This run uses the IHP SG13G2 PDK with a modified .lib file. The gates' delay, capacitance and power values were changed, so the results differ from those of the original IHP SG13G2. The other PDK files (.lef, .gds, wire RC) are unchanged.

--- src/rtl/dw_reg_array.sv ---
`default_nettype none
// ============================================================================
// Module   : dw_reg_array
// Purpose  : Per-row pixel register array between the input-buffer interface
//            controller and the depthwise PE array. Each row executes a 2-bit
//            command every cycle:
//              00 IB - load from input buffer
//              01 SF - shift down from row above
//              10 IF - load from the reuse FIFO head
//              11 NE - hold
//            POY-1 reuse FIFO lanes capture overlapping rows on buffer loads.
//            Those rows are replayed on later window transitions so they do
//            not have to be re-read from the input buffer.
// Ports    : clk, rst        - clock, asynchronous active-high reset
//            cmd             - row i command in [2i+1:2i]
//            buf_vld/buf_pix - input-buffer read data (already aligned)
//            fifo_read       - pop pulse for all reuse lanes
//            dwpe_ena        - compute enable from the controller
//            pix_out         - row registers, row i at [DW*i+DW-1:DW*i]
//            pix_vld         - registered "rows updated while enabled"
//            fifo_empty/full - lane 0 status (all lanes move in lockstep)
//            fifo_ovf/unf    - sticky push-while-full / pop-while-empty
// Options  : define DW_REG_ARRAY_ERR_EN to build the sticky error flags;
//            otherwise fifo_ovf and fifo_unf are tied to 0.
// Revision : 1.0 - initial release
// ============================================================================
module dw_reg_array #(
    parameter int POY        = 3,
    parameter int DW         = 8,
    parameter int FIFO_DEPTH = 16
) (
    input  logic                clk,
    input  logic                rst,
    input  logic [2*POY-1:0]    cmd,
    input  logic                buf_vld,
    input  logic [DW*POY-1:0]   buf_pix,
    input  logic                fifo_read,
    input  logic                dwpe_ena,
    output logic [DW*POY-1:0]   pix_out,
    output logic                pix_vld,
    output logic                fifo_empty,
    output logic                fifo_full,
    output logic                fifo_ovf,
    output logic                fifo_unf
);

    localparam logic [1:0] c_CMD_IB = 2'b00;
    localparam logic [1:0] c_CMD_SF = 2'b01;
    localparam logic [1:0] c_CMD_IF = 2'b10;
    localparam logic [1:0] c_CMD_NE = 2'b11;

    localparam int c_AW    = $clog2(FIFO_DEPTH);
    localparam int c_CW    = c_AW + 1;
    localparam int c_LANES = POY - 1;
    localparam logic [c_CW-1:0] c_FULL_CNT = c_CW'(FIFO_DEPTH);

    logic [1:0]      w_cmd     [POY];
    logic [DW-1:0]   w_buf     [POY];
    logic [DW-1:0]   w_row_nxt [POY];
    logic [DW-1:0]   r_row     [POY];
    logic [DW-1:0]   r_fifo_q  [c_LANES];
    logic [DW-1:0]   r_mem     [c_LANES][FIFO_DEPTH];
    logic [c_AW-1:0] r_wr_ptr;
    logic [c_AW-1:0] r_rd_ptr;
    logic [c_CW-1:0] r_count;
    logic            r_pix_vld;
    logic            w_push_req;
    logic            w_push;
    logic            w_pop;
    logic            w_any_cmd;

    // ------------------------------------------------------------------
    // Per-row command decode and next-value selection
    // ------------------------------------------------------------------
    for (genvar i = 0; i < POY; i++) begin : g_row
        assign w_cmd[i]              = cmd[2*i +: 2];
        assign w_buf[i]              = buf_pix[DW*i +: DW];
        assign pix_out[DW*i +: DW]   = r_row[i];

        if (i < POY-1) begin : g_lower
            assign w_row_nxt[i] = (w_cmd[i] == c_CMD_SF)             ? r_row[i+1]  :
                                  (w_cmd[i] == c_CMD_IF)             ? r_fifo_q[i] :
                                  (w_cmd[i] == c_CMD_IB && buf_vld)  ? w_buf[i]    :
                                                                       r_row[i];
        end else begin : g_top
            // The top row has nothing above it to shift from and no reuse
            // lane of its own, so SF holds and IF behaves like IB.
            assign w_row_nxt[i] = ((w_cmd[i] == c_CMD_IB || w_cmd[i] == c_CMD_IF) && buf_vld)
                                  ? w_buf[i] : r_row[i];
        end
    end

    // All rows at NE means every command bit is set.
    assign w_any_cmd = ~(&cmd);

    always_ff @(posedge clk or posedge rst) begin
        if (rst) begin
            for (int i = 0; i < POY; i++) begin
                r_row[i] <= '0;
            end
            r_pix_vld <= 1'b0;
        end else begin
            for (int i = 0; i < POY; i++) begin
                r_row[i] <= w_row_nxt[i];
            end
            r_pix_vld <= dwpe_ena & w_any_cmd;
        end
    end

    assign pix_vld = r_pix_vld;

    // ------------------------------------------------------------------
    // Reuse FIFO lanes. The lanes share one set of pointers and one count
    // so they can never drift apart; the push decision is taken from
    // lane 0 (row 1 loading from the buffer) and applied to every lane.
    // A pop frees its slot in the same cycle, so a push into a full FIFO
    // is accepted when it coincides with a pop. When full and popping,
    // write and read pointers are equal; the read still returns the old
    // entry because both accesses are registered.
    // ------------------------------------------------------------------
    assign w_push_req = buf_vld && (w_cmd[1] == c_CMD_IB);
    assign w_pop      = fifo_read && (r_count != '0);
    assign w_push     = w_push_req && ((r_count != c_FULL_CNT) || w_pop);

    always_ff @(posedge clk or posedge rst) begin
        if (rst) begin
            r_wr_ptr <= '0;
            r_rd_ptr <= '0;
            r_count  <= '0;
            for (int l = 0; l < c_LANES; l++) begin
                r_fifo_q[l] <= '0;
                for (int d = 0; d < FIFO_DEPTH; d++) begin
                    r_mem[l][d] <= '0;
                end
            end
        end else begin
            if (w_push) begin
                for (int l = 0; l < c_LANES; l++) begin
                    r_mem[l][r_wr_ptr] <= w_buf[l+1];
                end
                r_wr_ptr <= r_wr_ptr + c_AW'(1);
            end
            if (w_pop) begin
                for (int l = 0; l < c_LANES; l++) begin
                    r_fifo_q[l] <= r_mem[l][r_rd_ptr];
                end
                r_rd_ptr <= r_rd_ptr + c_AW'(1);
            end
            if (w_push && !w_pop) begin
                r_count <= r_count + c_CW'(1);
            end else if (w_pop && !w_push) begin
                r_count <= r_count - c_CW'(1);
            end
        end
    end

    assign fifo_empty = (r_count == '0);
    assign fifo_full  = (r_count == c_FULL_CNT);

`ifdef DW_REG_ARRAY_ERR_EN
    logic r_ovf;
    logic r_unf;

    always_ff @(posedge clk or posedge rst) begin
        if (rst) begin
            r_ovf <= 1'b0;
            r_unf <= 1'b0;
        end else begin
            if (w_push_req && !w_push) begin
                r_ovf <= 1'b1;
            end
            if (fifo_read && !w_pop) begin
                r_unf <= 1'b1;
            end
        end
    end

    assign fifo_ovf = r_ovf;
    assign fifo_unf = r_unf;
`else
    assign fifo_ovf = 1'b0;
    assign fifo_unf = 1'b0;
`endif

endmodule
`default_nettype wire
--- config.mk ---
export PLATFORM = ihp-sg13g2
export DESIGN_NAME = dw_reg_array
export DESIGN_NICKNAME = d
export VERILOG_FILES = /design/src/rtl/dw_reg_array.sv
export SDC_FILE = /design/constraint.sdc
export NUM_CORES = 1
export LEC_CHECK = 0
export BUFFER_PORTS_ARGS = -buffer_cell sg13g2_buf_4
export CORE_MARGIN = 17
export CORE_UTILIZATION = 55
export CTS_BUF_LIST = sg13g2_buf_8
export DETAILED_ROUTE_END_ITERATION = 7
export HOLD_SLACK_MARGIN = 0.1
export LIB_FILES = /design/modified/sg13g2_stdcell_typ_1p20V_25C.lib
export PLACE_DENSITY = 0.8
export RECOVER_POWER = 25
export SKIP_CTS_REPAIR_TIMING = 1
export SLEW_MARGIN = 10
export SYNTH_ARGS = -nofsm -noshare
export SYNTH_HDL_FRONTEND = slang
export SYNTH_SLANG_ARGS = --single-unit
--- constraint.sdc ---
create_clock -name clk -period 3.7 [get_ports clk]
set_clock_uncertainty 0.2 [all_clocks]
set_input_delay 0.185 -clock clk [delete_from_list [all_inputs] [get_ports clk]]
set_output_delay 0.185 -clock clk [all_outputs]
set_load 0.005 [all_outputs]
--- ihp-sg13g2_excerpts/config.mk ---
# Some lines of ihp-sg13g2/config.mk
# A value set with ?= is a default, which the design's own settings replace.
export DONT_USE_CELLS += \
sg13g2_lgcp_1 \
sg13g2_sighold \
sg13g2_slgcp_1 \
sg13g2_dfrbp_2
export IO_PLACER_V ?= Metal2
export IO_PLACER_H ?= Metal3
export CORE_MARGIN ?= 17.5
export PLACE_DENSITY ?= 0.65
export MIN_ROUTING_LAYER    ?= Metal2
export MAX_ROUTING_LAYER    ?= Metal5
--- ihp-sg13g2_excerpts/tech.lef ---
# Some lines of ihp-sg13g2/lef/sg13g2_tech.lef
LAYER Metal1
  TYPE ROUTING ;
  DIRECTION HORIZONTAL ;
  PITCH 0.42 ;
  WIDTH 0.16 ;
END Metal1
LAYER Metal2
  TYPE ROUTING ;
  DIRECTION VERTICAL ;
  PITCH 0.48 ;
  WIDTH 0.20 ;
END Metal2
LAYER Metal3
  TYPE ROUTING ;
  DIRECTION HORIZONTAL ;
  PITCH 0.42 ;
  WIDTH 0.20 ;
END Metal3
LAYER Metal4
  TYPE ROUTING ;
  DIRECTION VERTICAL ;
  PITCH 0.48 ;
  WIDTH 0.20 ;
END Metal4
LAYER Metal5
  TYPE ROUTING ;
  DIRECTION HORIZONTAL ;
  PITCH 0.42 ;
  WIDTH 0.20 ;
END Metal5
# Some lines of ihp-sg13g2/lef/sg13g2_stdcell.lef
SITE CoreSite
  CLASS CORE ;
  SIZE 0.48 BY 3.78 ;
END CoreSite
--- ihp-sg13g2_excerpts/setRC.tcl ---
# Some lines of ihp-sg13g2/setRC.tcl
# kohm/um and pF/um, for estimates until the routed wires are extracted.
set_layer_rc -layer Metal2 -resistance 2.53519E-03 -capacitance 1.69121E-04
set_layer_rc -layer Metal3 -resistance 1.54329E-03 -capacitance 1.82832E-04
set_layer_rc -layer Metal4 -resistance 6.31424E-04 -capacitance 1.66454E-04
set_layer_rc -layer Metal5 -resistance 6.84051E-04 -capacitance 8.57431E-05
set_wire_rc -signal -resistance 2.07259E-03 -capacitance 1.73072E-04
set_wire_rc -clock -resistance 2.48603E-03 -capacitance 1.44812E-04
--- ihp-sg13g2_excerpts/modified/cells.lib ---
/* modified .lib (not the original values) */
/* Excerpt of the modified library that the flow read. Cells: for some kinds of gate, the type with
   the most total area after synthesis of the first run. It also covers part of the worst setup path
   after layout of the first run. Some of that path's arcs have their delay table, with only the
   index points near the path's slews and loads. Of an arc's conditions, only those that set its
   delay on the path are kept. Further tables are examples, with their first few index points only.
   Other cells, attributes and tables are omitted. */
/* /design/modified/sg13g2_stdcell_typ_1p20V_25C.lib (modified) */
library (sg13g2_stdcell_typ_1p20V_25C) {
  delay_model : table_lookup;
  capacitive_load_unit (1,pf);
  leakage_power_unit : "1pW";
  time_unit : "1ns";
  voltage_unit : "1V";
  nom_voltage : 1.2;
  power_lut_template (POWER_7x7ds1) {
    variable_1 : input_transition_time;
    variable_2 : total_output_net_capacitance;
  }
  lu_table_template (TIMING_DELAY_7x7ds1) {
    variable_1 : input_net_transition;
    variable_2 : total_output_net_capacitance;
  }
  power_lut_template (passive_POWER_7x1ds1) {
    variable_1 : input_transition_time;
  }
  cell (sg13g2_a22oi_1) {
    area : 10.8486;
    cell_leakage_power : 130.533;
    pin (Y) {
      direction : "output";
      function : "!((A1*A2)+(B1*B2))";
      timing () {
        related_pin : "A1";
        timing_sense : negative_unate;
        timing_type : combinational;
        cell_rise (TIMING_DELAY_7x7ds1) {
          index_1 ("0.0186, 0.0966, 0.174");
          index_2 ("0.001, 0.0234");
          values ( \
            "0.0789499, 0.270903", \
            "0.119761, 0.31953", \
            "0.14403, 0.360005" \
          );
        }
      }
    }
    pin (A1) {
      direction : "input";
      capacitance : 0.00316568;
    }
    pin (A2) {
      direction : "input";
      capacitance : 0.0031576;
    }
    pin (B1) {
      direction : "input";
      capacitance : 0.00309863;
    }
    pin (B2) {
      direction : "input";
      capacitance : 0.0030757;
    }
  }
  cell (sg13g2_and2_1) {
    area : 9.072;
    pin (X) {
      direction : "output";
      function : "(A*B)";
      timing () {
        related_pin : "B";
        timing_sense : positive_unate;
        timing_type : combinational;
        cell_rise (TIMING_DELAY_7x7ds1) {
          index_1 ("0.0186, 0.0966, 0.174");
          index_2 ("0.0234, 0.039");
          values ( \
            "0.152281, 0.199794", \
            "0.186841, 0.234415", \
            "0.211122, 0.258758" \
          );
        }
      }
    }
    pin (A) {
      direction : "input";
      capacitance : 0.00236458;
    }
    pin (B) {
      direction : "input";
      capacitance : 0.00235859;
    }
  }
  cell (sg13g2_and4_1) {
    area : 14.5152;
    cell_leakage_power : 185.329;
    pin (X) {
      direction : "output";
      function : "(A*B*C*D)";
    }
    pin (A) {
      direction : "input";
      capacitance : 0.00220389;
    }
    pin (B) {
      direction : "input";
      capacitance : 0.00232108;
    }
    pin (C) {
      direction : "input";
      capacitance : 0.00231681;
    }
    pin (D) {
      direction : "input";
      capacitance : 0.00232421;
    }
  }
  cell (sg13g2_buf_1) {
    area : 7.2576;
    pin (X) {
      direction : "output";
      function : "A";
      timing () {
        related_pin : "A";
        timing_sense : positive_unate;
        timing_type : combinational;
        cell_rise (TIMING_DELAY_7x7ds1) {
          index_1 ("0.3294, 0.6408, 1.263");
          index_2 ("0.0234, 0.039, 0.0648");
          values ( \
            "0.245272, 0.297885, 0.384534", \
            "0.3013, 0.353462, 0.440001", \
            "0.381358, 0.433426, 0.519274" \
          );
        }
      }
    }
    pin (A) {
      direction : "input";
      capacitance : 0.00233129;
    }
  }
  cell (sg13g2_buf_8) {
    area : 23.5872;
    cell_leakage_power : 1232.99;
    pin (X) {
      direction : "output";
      function : "A";
      internal_power () {
        related_pin : "A";
        rise_power (POWER_7x7ds1) {
          index_1 ("0.0186, 0.0966");
          index_2 ("0.001, 0.1872");
          values ( \
            "0.0332154, 0.0370142", \
            "0.0325611, 0.0351897" \
          );
        }
      }
    }
    pin (A) {
      direction : "input";
      capacitance : 0.00882275;
    }
  }
  cell (sg13g2_dfrbpq_1) {
    area : 48.9888;
    cell_leakage_power : 898.508;
    pin (Q) {
      direction : "output";
      function : "IQ";
      timing () {
        related_pin : "CLK";
        timing_sense : non_unate;
        timing_type : rising_edge;
        cell_rise (TIMING_DELAY_7x7ds1) {
          index_1 ("0.0186, 0.0966, 0.174");
          index_2 ("0.001, 0.0234, 0.039");
          values ( \
            "0.159438, 0.225987, 0.270169", \
            "0.197761, 0.264896, 0.309197", \
            "0.223943, 0.290955, 0.335244" \
          );
        }
      }
    }
    pin (CLK) {
      direction : "input";
      capacitance : 0.00207726;
      internal_power () {
        rise_power (passive_POWER_7x1ds1) {
          index_1 ("0.0186, 0.0966, 0.174");
          values ( \
            "0.0104945, 0.0101275, 0.0101526" \
          );
        }
      }
    }
    pin (D) {
      direction : "input";
      capacitance : 0.00106471;
    }
    pin (RESET_B) {
      direction : "input";
      capacitance : 0.00381499;
    }
    ff (IQ,IQN) {
      clear : "RESET_B'";
      clocked_on : "CLK";
      next_state : "D";
    }
  }
  cell (sg13g2_dlygate4sd2_1) {
    area : 14.5152;
    pin (X) {
      direction : "output";
      function : "A";
      timing () {
        related_pin : "A";
        timing_sense : positive_unate;
        timing_type : combinational;
        cell_fall (TIMING_DELAY_7x7ds1) {
          index_1 ("0.0186, 0.0966");
          index_2 ("0.001, 0.0234, 0.039");
          values ( \
            "0.229256, 0.30435, 0.34741", \
            "0.279281, 0.354424, 0.397491" \
          );
        }
      }
    }
    pin (A) {
      direction : "input";
      capacitance : 0.00152713;
    }
  }
  cell (sg13g2_inv_1) {
    area : 5.4432;
    cell_leakage_power : 86.3144;
    pin (Y) {
      direction : "output";
      function : "!(A)";
      timing () {
        related_pin : "A";
        timing_sense : negative_unate;
        timing_type : combinational;
        cell_rise (TIMING_DELAY_7x7ds1) {
          index_1 ("0.0186, 0.0966");
          index_2 ("0.001, 0.0234");
          values ( \
            "0.0164518, 0.0679175", \
            "0.0318667, 0.101903" \
          );
        }
      }
    }
    pin (A) {
      direction : "input";
      capacitance : 0.0029248;
    }
  }
  cell (sg13g2_mux2_1) {
    area : 18.144;
    cell_leakage_power : 302.997;
    pin (X) {
      direction : "output";
      function : "(!S*A0)+(S*A1)";
      timing () {
        related_pin : "S";
        timing_sense : negative_unate;
        timing_type : combinational;
        when : "(A0 * !A1)";
        cell_fall (TIMING_DELAY_7x7ds1) {
          index_1 ("0.0966, 0.174, 0.3294");
          index_2 ("0.001, 0.0234, 0.039");
          values ( \
            "0.149633, 0.207057, 0.238594", \
            "0.168141, 0.225463, 0.257129", \
            "0.19469, 0.252094, 0.283673" \
          );
        }
      }
      internal_power () {
        related_pin : "S";
        rise_power (POWER_7x7ds1) {
          index_1 ("0.0186, 0.0966, 0.174");
          index_2 ("0.001, 0.0234, 0.039");
          values ( \
            "0.00825986, 0.00860621, 0.00863123", \
            "0.00817674, 0.00850552, 0.00855867", \
            "0.00814835, 0.0084127, 0.00846876" \
          );
        }
      }
    }
    pin (A0) {
      direction : "input";
      capacitance : 0.00222444;
    }
    pin (A1) {
      direction : "input";
      capacitance : 0.00230769;
    }
    pin (S) {
      direction : "input";
      capacitance : 0.00404025;
    }
  }
  cell (sg13g2_nand2_1) {
    area : 7.2576;
    cell_leakage_power : 95.8698;
    pin (Y) {
      direction : "output";
      function : "!(A*B)";
    }
    pin (A) {
      direction : "input";
      capacitance : 0.0023376;
    }
    pin (B) {
      direction : "input";
      capacitance : 0.00241228;
    }
  }
  cell (sg13g2_nand4_1) {
    area : 10.8864;
    pin (Y) {
      direction : "output";
      function : "!(A*B*C*D)";
      timing () {
        related_pin : "C";
        timing_sense : negative_unate;
        timing_type : combinational;
        cell_fall (TIMING_DELAY_7x7ds1) {
          index_1 ("0.0966, 0.174");
          index_2 ("0.0234, 0.039");
          values ( \
            "0.312941, 0.446928", \
            "0.341355, 0.476099" \
          );
        }
      }
    }
    pin (A) {
      direction : "input";
      capacitance : 0.00232553;
    }
    pin (B) {
      direction : "input";
      capacitance : 0.00243838;
    }
    pin (C) {
      direction : "input";
      capacitance : 0.00245355;
    }
    pin (D) {
      direction : "input";
      capacitance : 0.00242947;
    }
  }
  cell (sg13g2_nor2_1) {
    area : 7.2576;
    cell_leakage_power : 98.679;
    pin (Y) {
      direction : "output";
      function : "!(A+B)";
      timing () {
        related_pin : "B";
        timing_sense : negative_unate;
        timing_type : combinational;
        cell_rise (TIMING_DELAY_7x7ds1) {
          index_1 ("0.3294, 0.6408");
          index_2 ("0.039, 0.0648");
          values ( \
            "0.38393, 0.532763", \
            "0.492194, 0.661959" \
          );
        }
      }
    }
    pin (A) {
      direction : "input";
      capacitance : 0.00282783;
    }
    pin (B) {
      direction : "input";
      capacitance : 0.00271473;
    }
  }
  cell (sg13g2_nor2_2) {
    area : 10.8864;
    pin (Y) {
      direction : "output";
      function : "!(A+B)";
      timing () {
        related_pin : "B";
        timing_sense : negative_unate;
        timing_type : combinational;
        cell_rise (TIMING_DELAY_7x7ds1) {
          index_1 ("0.0186, 0.0966, 0.174");
          index_2 ("0.001, 0.0234");
          values ( \
            "0.0301291, 0.0963377", \
            "0.0500374, 0.129245", \
            "0.0602816, 0.156765" \
          );
        }
      }
    }
    pin (A) {
      direction : "input";
      capacitance : 0.00539709;
    }
    pin (B) {
      direction : "input";
      capacitance : 0.00521202;
    }
  }
  cell (sg13g2_o21ai_1) {
    area : 9.072;
    cell_leakage_power : 214.022;
    pin (Y) {
      direction : "output";
      function : "!((A1+A2)*B1)";
      timing () {
        related_pin : "A1";
        timing_sense : negative_unate;
        timing_type : combinational;
        cell_rise (TIMING_DELAY_7x7ds1) {
          index_1 ("0.0186, 0.0966, 0.174");
          index_2 ("0.001, 0.0234, 0.039");
          values ( \
            "0.0688467, 0.230336, 0.340914", \
            "0.0982087, 0.263713, 0.374582", \
            "0.117301, 0.292278, 0.403553" \
          );
        }
      }
    }
    pin (A1) {
      direction : "input";
      capacitance : 0.00313554;
    }
    pin (A2) {
      direction : "input";
      capacitance : 0.00310676;
    }
    pin (B1) {
      direction : "input";
      capacitance : 0.00298496;
    }
  }
  cell (sg13g2_or2_1) {
    area : 9.072;
    cell_leakage_power : 112.597;
    pin (X) {
      direction : "output";
      function : "(A+B)";
      timing () {
        related_pin : "A";
        timing_sense : positive_unate;
        timing_type : combinational;
        cell_rise (TIMING_DELAY_7x7ds1) {
          index_1 ("0.0186, 0.0966, 0.174");
          index_2 ("0.001, 0.0234, 0.039");
          values ( \
            "0.049039, 0.106437, 0.144223", \
            "0.0813714, 0.139224, 0.177057", \
            "0.102222, 0.160832, 0.198629" \
          );
        }
      }
    }
    pin (A) {
      direction : "input";
      capacitance : 0.00199969;
    }
    pin (B) {
      direction : "input";
      capacitance : 0.00186067;
    }
  }
  cell (sg13g2_tielo) {
    area : 7.2576;
    cell_leakage_power : 102.391;
    pin (L_LO) {
      direction : "output";
      function : "0";
    }
  }
  cell (sg13g2_xnor2_1) {
    area : 14.5152;
    cell_leakage_power : 237.616;
    pin (Y) {
      direction : "output";
      function : "!(A^B)";
      timing () {
        related_pin : "A";
        timing_sense : non_unate;
        timing_type : combinational;
        cell_rise (TIMING_DELAY_7x7ds1) {
          index_1 ("0.0186, 0.0966, 0.174");
          index_2 ("0.001, 0.0234");
          values ( \
            "0.0647314, 0.221834", \
            "0.097506, 0.260114", \
            "0.117866, 0.293177" \
          );
        }
      }
    }
    pin (A) {
      direction : "input";
      capacitance : 0.00545314;
    }
    pin (B) {
      direction : "input";
      capacitance : 0.00493566;
    }
  }
}
The following results are with the modified .lib, not the original.
# --- Cells and area after synthesis of the first run, for the excerpt's cell types ---
synth_cells_by_type:
  columns: ["cell", "n", "total_area_um2"]
  rows:
  - ["dfrbpq_1", 310, 15186.5]
  - ["mux2_1", 301, 5461.3]
  - ["buf_8", 29, 684.0]
  - ["buf_1", 56, 406.4]
  - ["nand2_1", 32, 232.2]
  - ["nor2_1", 32, 232.2]
  - ["a22oi_1", 18, 195.3]
  - ["xnor2_1", 10, 145.2]
  - ["o21ai_1", 14, 127.0]
  - ["inv_1", 16, 87.1]
  - ["nand4_1", 5, 54.4]
  - ["and4_1", 2, 29.0]
  - ["and2_1", 3, 27.2]
  - ["or2_1", 3, 27.2]
  - ["nor2_2", 1, 10.9]
  - ["tielo", 1, 7.3]
  - ["types not in the excerpt (17)", 162, 3714.1]
  - ["total", 995, 26627.5]

# --- Worst setup path after layout of the first run, arc by arc ---
# Extracted parasitics: loads include the wires, and delays are computed at the effective capacitance, not at the whole load.
layout_path_start:
  path_kind: "in2reg"
  input_arrival_ns: 0.1850
layout_arcs:
  columns: ["cell", "pins", "edges", "wire_delay_in_ns", "input_transition_ns", "fanout", "output_load_pF", "cell_delay_ns"]
  rows:
  - ["dlygate4sd3_1", "A to X", "fall to fall", 0.0000, 0.0001, 1, 0.0032, 0.4311]
  - ["dlygate4sd2_1", "A to X", "fall to fall", 0.0000, 0.0453, 2, 0.0113, 0.2809]
  - ["nor2_2", "B to Y", "fall to rise", 0.0001, 0.0587, 3, 0.0095, 0.0681]
  - ["and2_1", "B to X", "rise to rise", 0.0000, 0.0593, 5, 0.0269, 0.1806]
  - ["nand4_1", "C to Y", "rise to fall", 0.0006, 0.1280, 6, 0.0351, 0.4246]
  - ["nor2_1", "B to Y", "fall to rise", 0.0008, 0.4391, 8, 0.0605, 0.5514]
  - ["buf_1", "A to X", "rise to rise", 0.0007, 0.5275, 7, 0.0462, 0.3565]
  - ["mux2_1", "S to X", "rise to fall", 0.0016, 0.2356, 1, 0.0039, 0.1860]
layout_path_end:
  t_arrival_ns: 2.6681
  required_time_ns: 3.7432
  setup_slack_ns: 1.0751

The following results are with the modified .lib, not the original.
==> results of run 1 <==
critical path: cells and delay by family:
kind / cells / cell delay [ps]
and+or+nand+nor: 4 / 1220
muxes: 1 / 190
buffers and inverters: 3 / 1070
kinds of logic after synthesis:
family                 count (synthesis)
multiplexers                         370
flip-flops                           310
buffers and inverters                128
AND/OR/NAND/NOR                      126
AO/OA/AOI/OAI                         48
XOR/XNOR                              12
other                                  1
path summary, 6_finish.rpt:
check | from | end | depth (start not counted)
max in group asynchronous | rst | pix_out[9]$_DFFE_PP0P_ | 7
max reg2reg | r_count[1]$_DFFE_PP0P_ | r_mem[197]$_DFFE_PP0P_ | 6
max | cmd[3] | r_mem[197]$_DFFE_PP0P_ | 8
min in group asynchronous | rst | r_mem[58]$_DFFE_PP0P_ | 3
min reg2reg | r_fifo_q[13]$_DFFE_PP0P_ | r_fifo_q[13]$_DFFE_PP0P_ | 2
min | r_fifo_q[13]$_DFFE_PP0P_ | r_fifo_q[13]$_DFFE_PP0P_ | 2
layout make-up:
cell class              count  area [um^2]  share of cell area, %
tie cells                   2         14.5                 0.0504
clock buffers              49         1160                   4.01
repair buffers            245         2530                   8.80
multi-input cells         556         9810                   34.1
inverters                  16         87.1                  0.302
flip-flops and latches    310        15200                   52.7
clock inverters             1         7.26                 0.0252
metrics by stage:
stage | power, mW | util, %
floorplan | 7.88 | -
global placement | 8.36 | 57.3
detailed placement | 8.43 | 57.3
CTS | 9.99 | 59.7
global route | 10.4 | 60.9
finish | 10.0 | 60.9
cell usage in the layout (no fill, tap or decap), types with 14 or more instances in the layout:
cell type,count
buf_4,32
dlygate4sd2_1,28
a22oi_1,18
o21ai_1,14
mux4_1,69
nand2_1,32
a21oi_1,14
mux2_1,301
inv_1,16
buf_1,149
dlygate4sd3_1,35
nor2_1,32
dfrbpq_1,310
nand2b_1,22
buf_8,49
registers in the layout (all words and copies together), names as in the netlist:
name and cells:
r_mem 256, pix_out 24, r_fifo_q 16, r_count 5
r_rd_ptr 4, r_wr_ptr 4, pix_vld 1
power by group through the flow:
stage	Sequential (mW)	Clock, mW	Combinational [mW]
detailed placement	6.16	0	2.27
global placement	6.13	0	2.23
global route	6.18	1.72	2.46
CTS	6.11	1.60	2.28
finish	6.11	1.60	2.30
floorplan	5.98	0	1.90
routing by layer:
metal / vias to the layer above / share of wire, % / GRT usage [%]
Metal5: - / 0 / 0
Metal4: 0 / 1.5 / 0.0469
Metal3: 135 / 47 / 15.6
Metal2: 4131 / 52 / 22.0
Metal1: 4257 / - / -
==> flow_summary.toml, run 1 <==
[clock_network]
cts_buffers = 48
clkLatencyLatePin_ps = 360
cts_sinks = 310
cts_max_level = 3
cts_tree = "done"
clock_path_buffers = 3
cts_root_buffer = "buf_8"
clk_pin_slew_ps = 40

[final_layout]
drive_above_1_share_pct = 7.29
num-fill-cells = 2100
fin_cells = 1179
diodes = 0
stdcell_area_um2 = 28800
num-nets-final = 1214
area_growth_syn_to_layout_pct = 8.14

[logic_synthesis]
synth_xor_area_share_pct = 0.654
synth_comb_area_leader = "multiplexers"
yosysWarnings = 1
yosysSeqAreaShare_pct = 57.0
synth_top_cell_area_share_pct = 57.0
yosysTopAreaCell = "dfrbpq_1"
synthSimpleGateAreaFrac_pct = 4.02
syn_avg_cell_area_um2 = 26.8
synth_mux_area_share_pct = 30.4
netlist_instances = 995
synthTopCellsByArea = "dfrbpq_1, mux2_1, mux4_1"
synth.top_cells.by_count = "dfrbpq_1, mux2_1, mux4_1"
synth_compound_area_share_pct = 1.79
yosys_register_bits = 310
synth.distinct_cells = 33
ys.flop_type = "dfrbpq_1"
synth.most_common_cell = "dfrbpq_1"
synth.cell_area_um2 = 26600

[worst_setup_path]
crit_chain = "dlygate4sd3_1 > dlygate4sd2_1 > nor2_2 > and2_1 > nand4_1 > nor2_1 > buf_1 > mux2_1"
endpoint_kind = "flip-flop"
worstSetupPathType = "input pin to flip-flop"
cp_data_arrival_time_ps = 2670
cpMaxStageDelayCell = "nor2_1"
crit_required_ps = 3740
reg2reg_slack_ps = 1360
cpPeakStageDelay_ps = 550
cp-start-kind = "input pin"
crit_path_max_fanout = 8

[drt]
antenna_left = 0
metal2Wirelength_mm = 23.8
metal4WireLength_um = 674
vias_per_cell = 7.23
routedWlPerCell_um = 39.1
drt_iter0_drc = 509
wl_metal3_mm = 21.6
routed_wl_mm = 46.1
drc = 0
vias = 8523
dr.pass1.iters = 4

[global_routing]
grt_max_degree = 9
grt_usage_pct = 9.25
grt_pass1_vias = 9245
grt-ovfl-total = 0
grt_pass1_wl_mm = 69.5
antenna_found_initial = 0

[floorplanning]
tap-cell-count = 0
dieArea_um2 = 64500
io_pins = 64
die_height_um = 254
start_util_pct = 56.3
rows = 57
core-area_um2 = 47300
die_w_um = 254

[sta]
fin_crit_sh_pct = 70.9
fmax_ghz = 0.381
tightest_slew_ps = 541
drv_fanout = 0
worst_slack_ps = 1080
slew_viol_final = 0
setup_tns_ps = 0
setup_viol = 0
rsz0062_at_grt = "no"
finalHoldViolCount = 0
slew_headroom_pct = 78.4
min_period_ps = 2620
whs_ps = 90.8

[power_and_ir_drop]
peakVddDrop_mv = 4.02
clkPwrFrac_pct = 16.0
internal_power_mw = 8.11
netSwitchingFraction_pct = 18.9
p_per_area_nw_per_um2 = 347
p_sw_mw = 1.89
comb_power_share_pct = 23.0
seqPwrFrac_pct = 61.0
leakagePower_nw = 2370

[placement]
placed_cells_incl_taps = 1094
gp_routability_congestion = 0.465
dp_hpwl_mm = 33.2
placed_area_um2 = 27100
portBuffers = 61
preCtsSetupSlack_ps = 1400

[status]
outcome = "finished, final reports clean"

[run]
maxCapViolCount = 0

[hold_path]
hold_class = "flip-flop to flip-flop"
(Power assumes the default switching activity.)
==> run 2: changes to the inputs <==
--- a/config.mk
+++ b/config.mk
@@ -12,7 +12,7 @@
 export DETAILED_ROUTE_END_ITERATION = 7
 export HOLD_SLACK_MARGIN = 0.1
 export LIB_FILES = /design/modified/sg13g2_stdcell_typ_1p20V_25C.lib
-export PLACE_DENSITY = 0.8
+export PLACE_DENSITY = 0.77
 export RECOVER_POWER = 25
 export SKIP_CTS_REPAIR_TIMING = 1
 export SLEW_MARGIN = 10
==> constraint.sdc (replaced) <==
create_clock -name clk -period 2.7 [get_ports clk]
set_clock_uncertainty 0.2 [all_clocks]
set_input_delay 0.135 -clock clk [delete_from_list [all_inputs] [get_ports clk]]
set_output_delay 0.135 -clock clk [all_outputs]
set_load 0.005 [all_outputs]
The following results are with the modified .lib, not the original.
==> flow_summary.toml, run 2 (synthesis results as in run 1) <==
[clock_network]
clock_path_buffers = 3
cts_root_buffer = "buf_8"
cts_tree = "done"
clk_pin_slew_ps = 40
cts_max_level = 3
cts_sinks = 310
clkLatencyLatePin_ps = 360
cts_buffers = 48

[sta]
fmax_ghz = 0.413
rsz0062_at_grt = "no"
slew_headroom_pct = 76.4
drv_fanout = 0
fin_crit_sh_pct = 89.7
min_period_ps = 2420
slew_viol_final = 0
tightest_slew_ps = 593
finalHoldViolCount = 0
setup_tns_ps = 0
setup_viol = 0

[hold_path]
min_path_cells = 2
hold_class = "flip-flop to flip-flop"
min_from = "r_fifo_q[7]$_DFFE_PP0P_"

[worst_setup_path]
crit_required_ps = 2740
crit_path_max_fanout = 8
crit_end = "pix_out[0]$_DFFE_PP0P_"
r2r_end = "r_mem[144]$_DFFE_PP0P_"
cp-start-kind = "input pin"
reg2reg_slack_ps = 530
cpMaxStageDelayCell = "dlygate4sd3_1"
cpPeakStageDelay_ps = 500
crit_path_frequent_cell = "dlygate4sd3_1"
worstSetupPathType = "input pin to flip-flop"
endpoint_kind = "flip-flop"
ff2ff_path_depth = 6
cp_data_arrival_time_ps = 2470
crit_chain = "dlygate4sd3_1 > buf_1 > buf_1 > nor2b_1 > nand2b_1 > dlygate4sd3_1 > a21oi_1 > nor3_1 > dlygate4sd3_1"
r2r-start = "r_count[1]$_DFFE_PP0P_"
crit_start = "buf_vld"

[global_routing]
grt_pass1_vias = 9298
grt_pass1_wl_mm = 70.4
grt-ovfl-total = 0
grt_usage_pct = 9.41
grt_max_degree = 9
antenna_found_initial = 0

[run]
maxCapViolCount = 0

[power_and_ir_drop]
leakagePower_nw = 2350
peakVddDrop_mv = 11.4
p_per_area_nw_per_um2 = 474

[drt]
vias_per_cell = 7.17
drc = 0
dr.pass1.iters = 5
routedWlPerCell_um = 39.1
routed_wl_mm = 46.9
drt_iter0_drc = 439
vias = 8588
antenna_left = 0

[final_layout]
largest_reg_flops = 256
final_cell_mix = "dfrbpq_1, mux2_1, buf_1"
top_register = "r_mem"
final_common_cell = "dfrbpq_1"
diodes = 0
drive_above_1_share_pct = 8.68
area_growth_syn_to_layout_pct = 9.02
num-nets-final = 1233
fin_util_pct = 61.4

[floorplanning]
tap-cell-count = 0
rows = 57
die_height_um = 254
start_util_pct = 56.3
core-area_um2 = 47300
die_w_um = 254
io_pins = 64
dieArea_um2 = 64500

[placement]
dp_hpwl_mm = 34.4
gp_routability_congestion = 0.479
portBuffers = 61

[status]
outcome = "finished, final reports clean"
==> run 2: worst min path at each step <==
stage / to
after floorplan: pix_vld$_DFF_PP0_
after global placement: r_fifo_q[7]$_DFFE_PP0P_
after detailed placement: r_fifo_q[7]$_DFFE_PP0P_
after CTS: pix_vld$_DFF_PP0_
after global routing: pix_out[6]$_DFFE_PP0P_
final: r_fifo_q[7]$_DFFE_PP0P_
==> run 2: layer usage <==
| layer | track usage (%) | wire, um |
|---|---|---|
| Metal2 | 22.4 | 24100 |
| Metal3 | 15.9 | 22000 |
| Metal4 | 0 | 720 |
| Metal5 | 0 | 0 |
==> run 2: worst max-delay path, delay by kind of cell <==
kind | cells | cell delay (ps)
AND/OR/NAND/NOR | 3 | 450
buffers and inverters | 5 | 1710
AO/OA/AOI/OAI | 1 | 150
==> run 2: area by class of cell <==
| class | count | area (um^2) |
|---|---|---|
| clock buffers | 49 | 1160 |
| clock inverters | 1 | 7.26 |
| fillers | 2086 | 18200 |
| inverters | 16 | 87.1 |
| multi-input cells | 556 | 9810 |
| flip-flops and latches | 310 | 15200 |
| tie cells | 2 | 14.5 |
| repair buffers | 264 | 2770 |
==> run 2: through the flow <==
step / setup slack (ps) / hold WS [ps] / total power, mW / cells / instance area [um^2]
floorplan: 545 / 15.5 / 10.8 / 996 / 26600
global placement: 613 / 76.7 / 11.5 / 1106 / 27200
detailed placement: 572 / 79.0 / 11.6 / 1106 / 27200
CTS: 550 / -297 / 13.8 / 1156 / 28400
global route: 223 / 92.8 / 14.3 / 1198 / 29000
finish: 279 / 87.3 / 13.8 / 1198 / 29000
==> run 2: power breakdown <==
group          switching (mW)  internal, mW
logic                    1.11          2.10
clock network           0.993          1.20
registers               0.523          7.84
==> run 3: changes to the inputs <==
--- a/config.mk
+++ b/config.mk
@@ -7,12 +7,12 @@
 export LEC_CHECK = 0
 export BUFFER_PORTS_ARGS = -buffer_cell sg13g2_buf_4
 export CORE_MARGIN = 17
-export CORE_UTILIZATION = 55
+export CORE_UTILIZATION = 60
 export CTS_BUF_LIST = sg13g2_buf_8
 export DETAILED_ROUTE_END_ITERATION = 7
 export HOLD_SLACK_MARGIN = 0.1
 export LIB_FILES = /design/modified/sg13g2_stdcell_typ_1p20V_25C.lib
-export PLACE_DENSITY = 0.77
+export PLACE_DENSITY = 0.83
 export RECOVER_POWER = 25
 export SKIP_CTS_REPAIR_TIMING = 1
 export SLEW_MARGIN = 10
The following results are with the modified .lib, not the original.
==> flow_summary.toml, run 3 (synthesis results as in run 1) <==
[power_and_ir_drop]
clkPwrFrac_pct = 15.8
p_per_area_nw_per_um2 = 475
peakVddDrop_mv = 4.05
p_sw_mw = 2.64
netSwitchingFraction_pct = 19.1
leakagePower_nw = 1960
comb_power_share_pct = 23.2
internal_power_mw = 11.1
seqPwrFrac_pct = 60.9

[worst_setup_path]
endpoint_kind = "flip-flop"
worstSetupPathType = "input pin to flip-flop"
ff2ff_path_depth = 6
r2r_end = "r_fifo_q[9]$_DFFE_PP0P_"
cp-start-kind = "input pin"
crit_path_max_fanout = 8
r2r-start = "r_count[1]$_DFFE_PP0P_"
crit_required_ps = 2740
reg2reg_slack_ps = 460
cp_data_arrival_time_ps = 2280

[sta]
setup_tns_ps = 0
tightest_slew_ps = 598
slew_viol_final = 0
rsz0062_at_grt = "no"
fmax_ghz = 0.447
drv_fanout = 0
fin_crit_sh_pct = 82.9
finalHoldViolCount = 0
setup_viol = 0
min_period_ps = 2240
whs_ps = 92.9
slew_headroom_pct = 76.1

[drt]
dr.pass1.iters = 4
routedWlPerCell_um = 39.3
antenna_left = 0
drc = 0
drt_iter0_drc = 563
vias = 8747
vias_per_cell = 7.31
routed_wl_mm = 47.0

[status]
outcome = "finished, final reports clean"

[placement]
portBuffers = 61
placed_area_um2 = 27200
gp_routability_congestion = 0.456
dp_hpwl_mm = 34.2
placed_cells_incl_taps = 1104

[clock_network]
cts_sinks = 310
cts_max_level = 3
clkLatencyLatePin_ps = 370
clk_pin_slew_ps = 40
cts_buffers = 48
cts_root_buffer = "buf_8"
cts_tree = "done"
clock_path_buffers = 3

[final_layout]
largest_reg_flops = 256
diodes = 0
stdcell_area_um2 = 29000
num-nets-final = 1231
fin_cells = 1196
area_growth_syn_to_layout_pct = 8.97
top_register = "r_mem"
final_cell_mix = "dfrbpq_1, mux2_1, buf_1"
drive_above_1_share_pct = 8.44
final_common_cell = "dfrbpq_1"

[floorplanning]
start_util_pct = 60.9
rows = 55
die_height_um = 245
die_w_um = 245
dieArea_um2 = 59900
core-area_um2 = 43700
tap-cell-count = 0
io_pins = 64

[global_routing]
grt_usage_pct = 10.2
grt_max_degree = 9
grt-ovfl-total = 0
grt_pass1_vias = 9204
antenna_found_initial = 0
grt_pass1_wl_mm = 69.8

[hold_path]
min_from = "r_fifo_q[9]$_DFFE_PP0P_"
hold_class = "flip-flop to flip-flop"
hold_path_end = "r_fifo_q[9]$_DFFE_PP0P_"
min_path_cells = 2

[run]
maxCapViolCount = 0
## run 3: stage by stage
stage          worst slack (ps)  power (mW)  utilization (%)
2_1_floorplan               545        10.8                -
3_3_place_gp                556        11.5             62.2
3_5_place_dp                519        11.6             62.2
4_1_cts                     506        13.7             64.9
5_1_grt                     328        14.2             66.4
6_report                    463        13.8             66.4
## run 3: how the worst max path moves through the flow
stage                                    endpoint  cells past startpoint                   start  slack (ps)
final                       r_mem[98]$_DFFE_PP0P_                      8                  cmd[2]         460
after global routing      r_fifo_q[9]$_DFFE_PP0P_                      6  r_count[1]$_DFFE_PP0P_         330
after detailed placement  r_fifo_q[9]$_DFFE_PP0P_                      6  r_count[1]$_DFFE_PP0P_         520
after global placement    r_fifo_q[9]$_DFFE_PP0P_                      6  r_count[1]$_DFFE_PP0P_         560
after floorplan            pix_out[0]$_DFFE_PP0P_                      1                     rst         540
after CTS                 r_fifo_q[9]$_DFFE_PP0P_                      6  r_count[1]$_DFFE_PP0P_         510
## run 3: routing by layer
layer / share of wire, % / wire (um) / global-route usage (%) / up-vias
Metal3: 47 / 22100 / 17.1 / 174
Metal4: 2.2 / 1010 / 0.0584 / 0
Metal2: 51 / 23800 / 24.3 / 4270
Metal5: 0 / 0 / 0 / -
Metal1: - / - / - / 4303
## run 3: cell type report
cell class	count	area, um^2
Clock inverter	1	7.26
Multi-Input combinational cell	556	9810
Timing Repair Buffer	262	2750
Inverter	16	87.1
Tie cell	2	14.5
Fill cell	1792	14700
Clock buffer	49	1160
Sequential cell	310	15200
## run 3: power by group through the flow
| stage | registers [mW] | clock network (mW) | logic, mW |
|---|---|---|---|
| after floorplan | 8.19 | 0 | 2.61 |
| after global placement | 8.42 | 0 | 3.06 |
| after detailed placement | 8.46 | 0 | 3.14 |
| after CTS | 8.40 | 2.17 | 3.15 |
| after global routing | 8.50 | 2.33 | 3.41 |
| final | 8.40 | 2.18 | 3.20 |
## run 3: critical path, stage by stage
cell           delay [ps]
dlygate4sd3_1         440
buf_4                 120
nor2_2                 80
and2_2                150
nand4_1               380
nor3_2                500
buf_1                 300
mux2_1                170
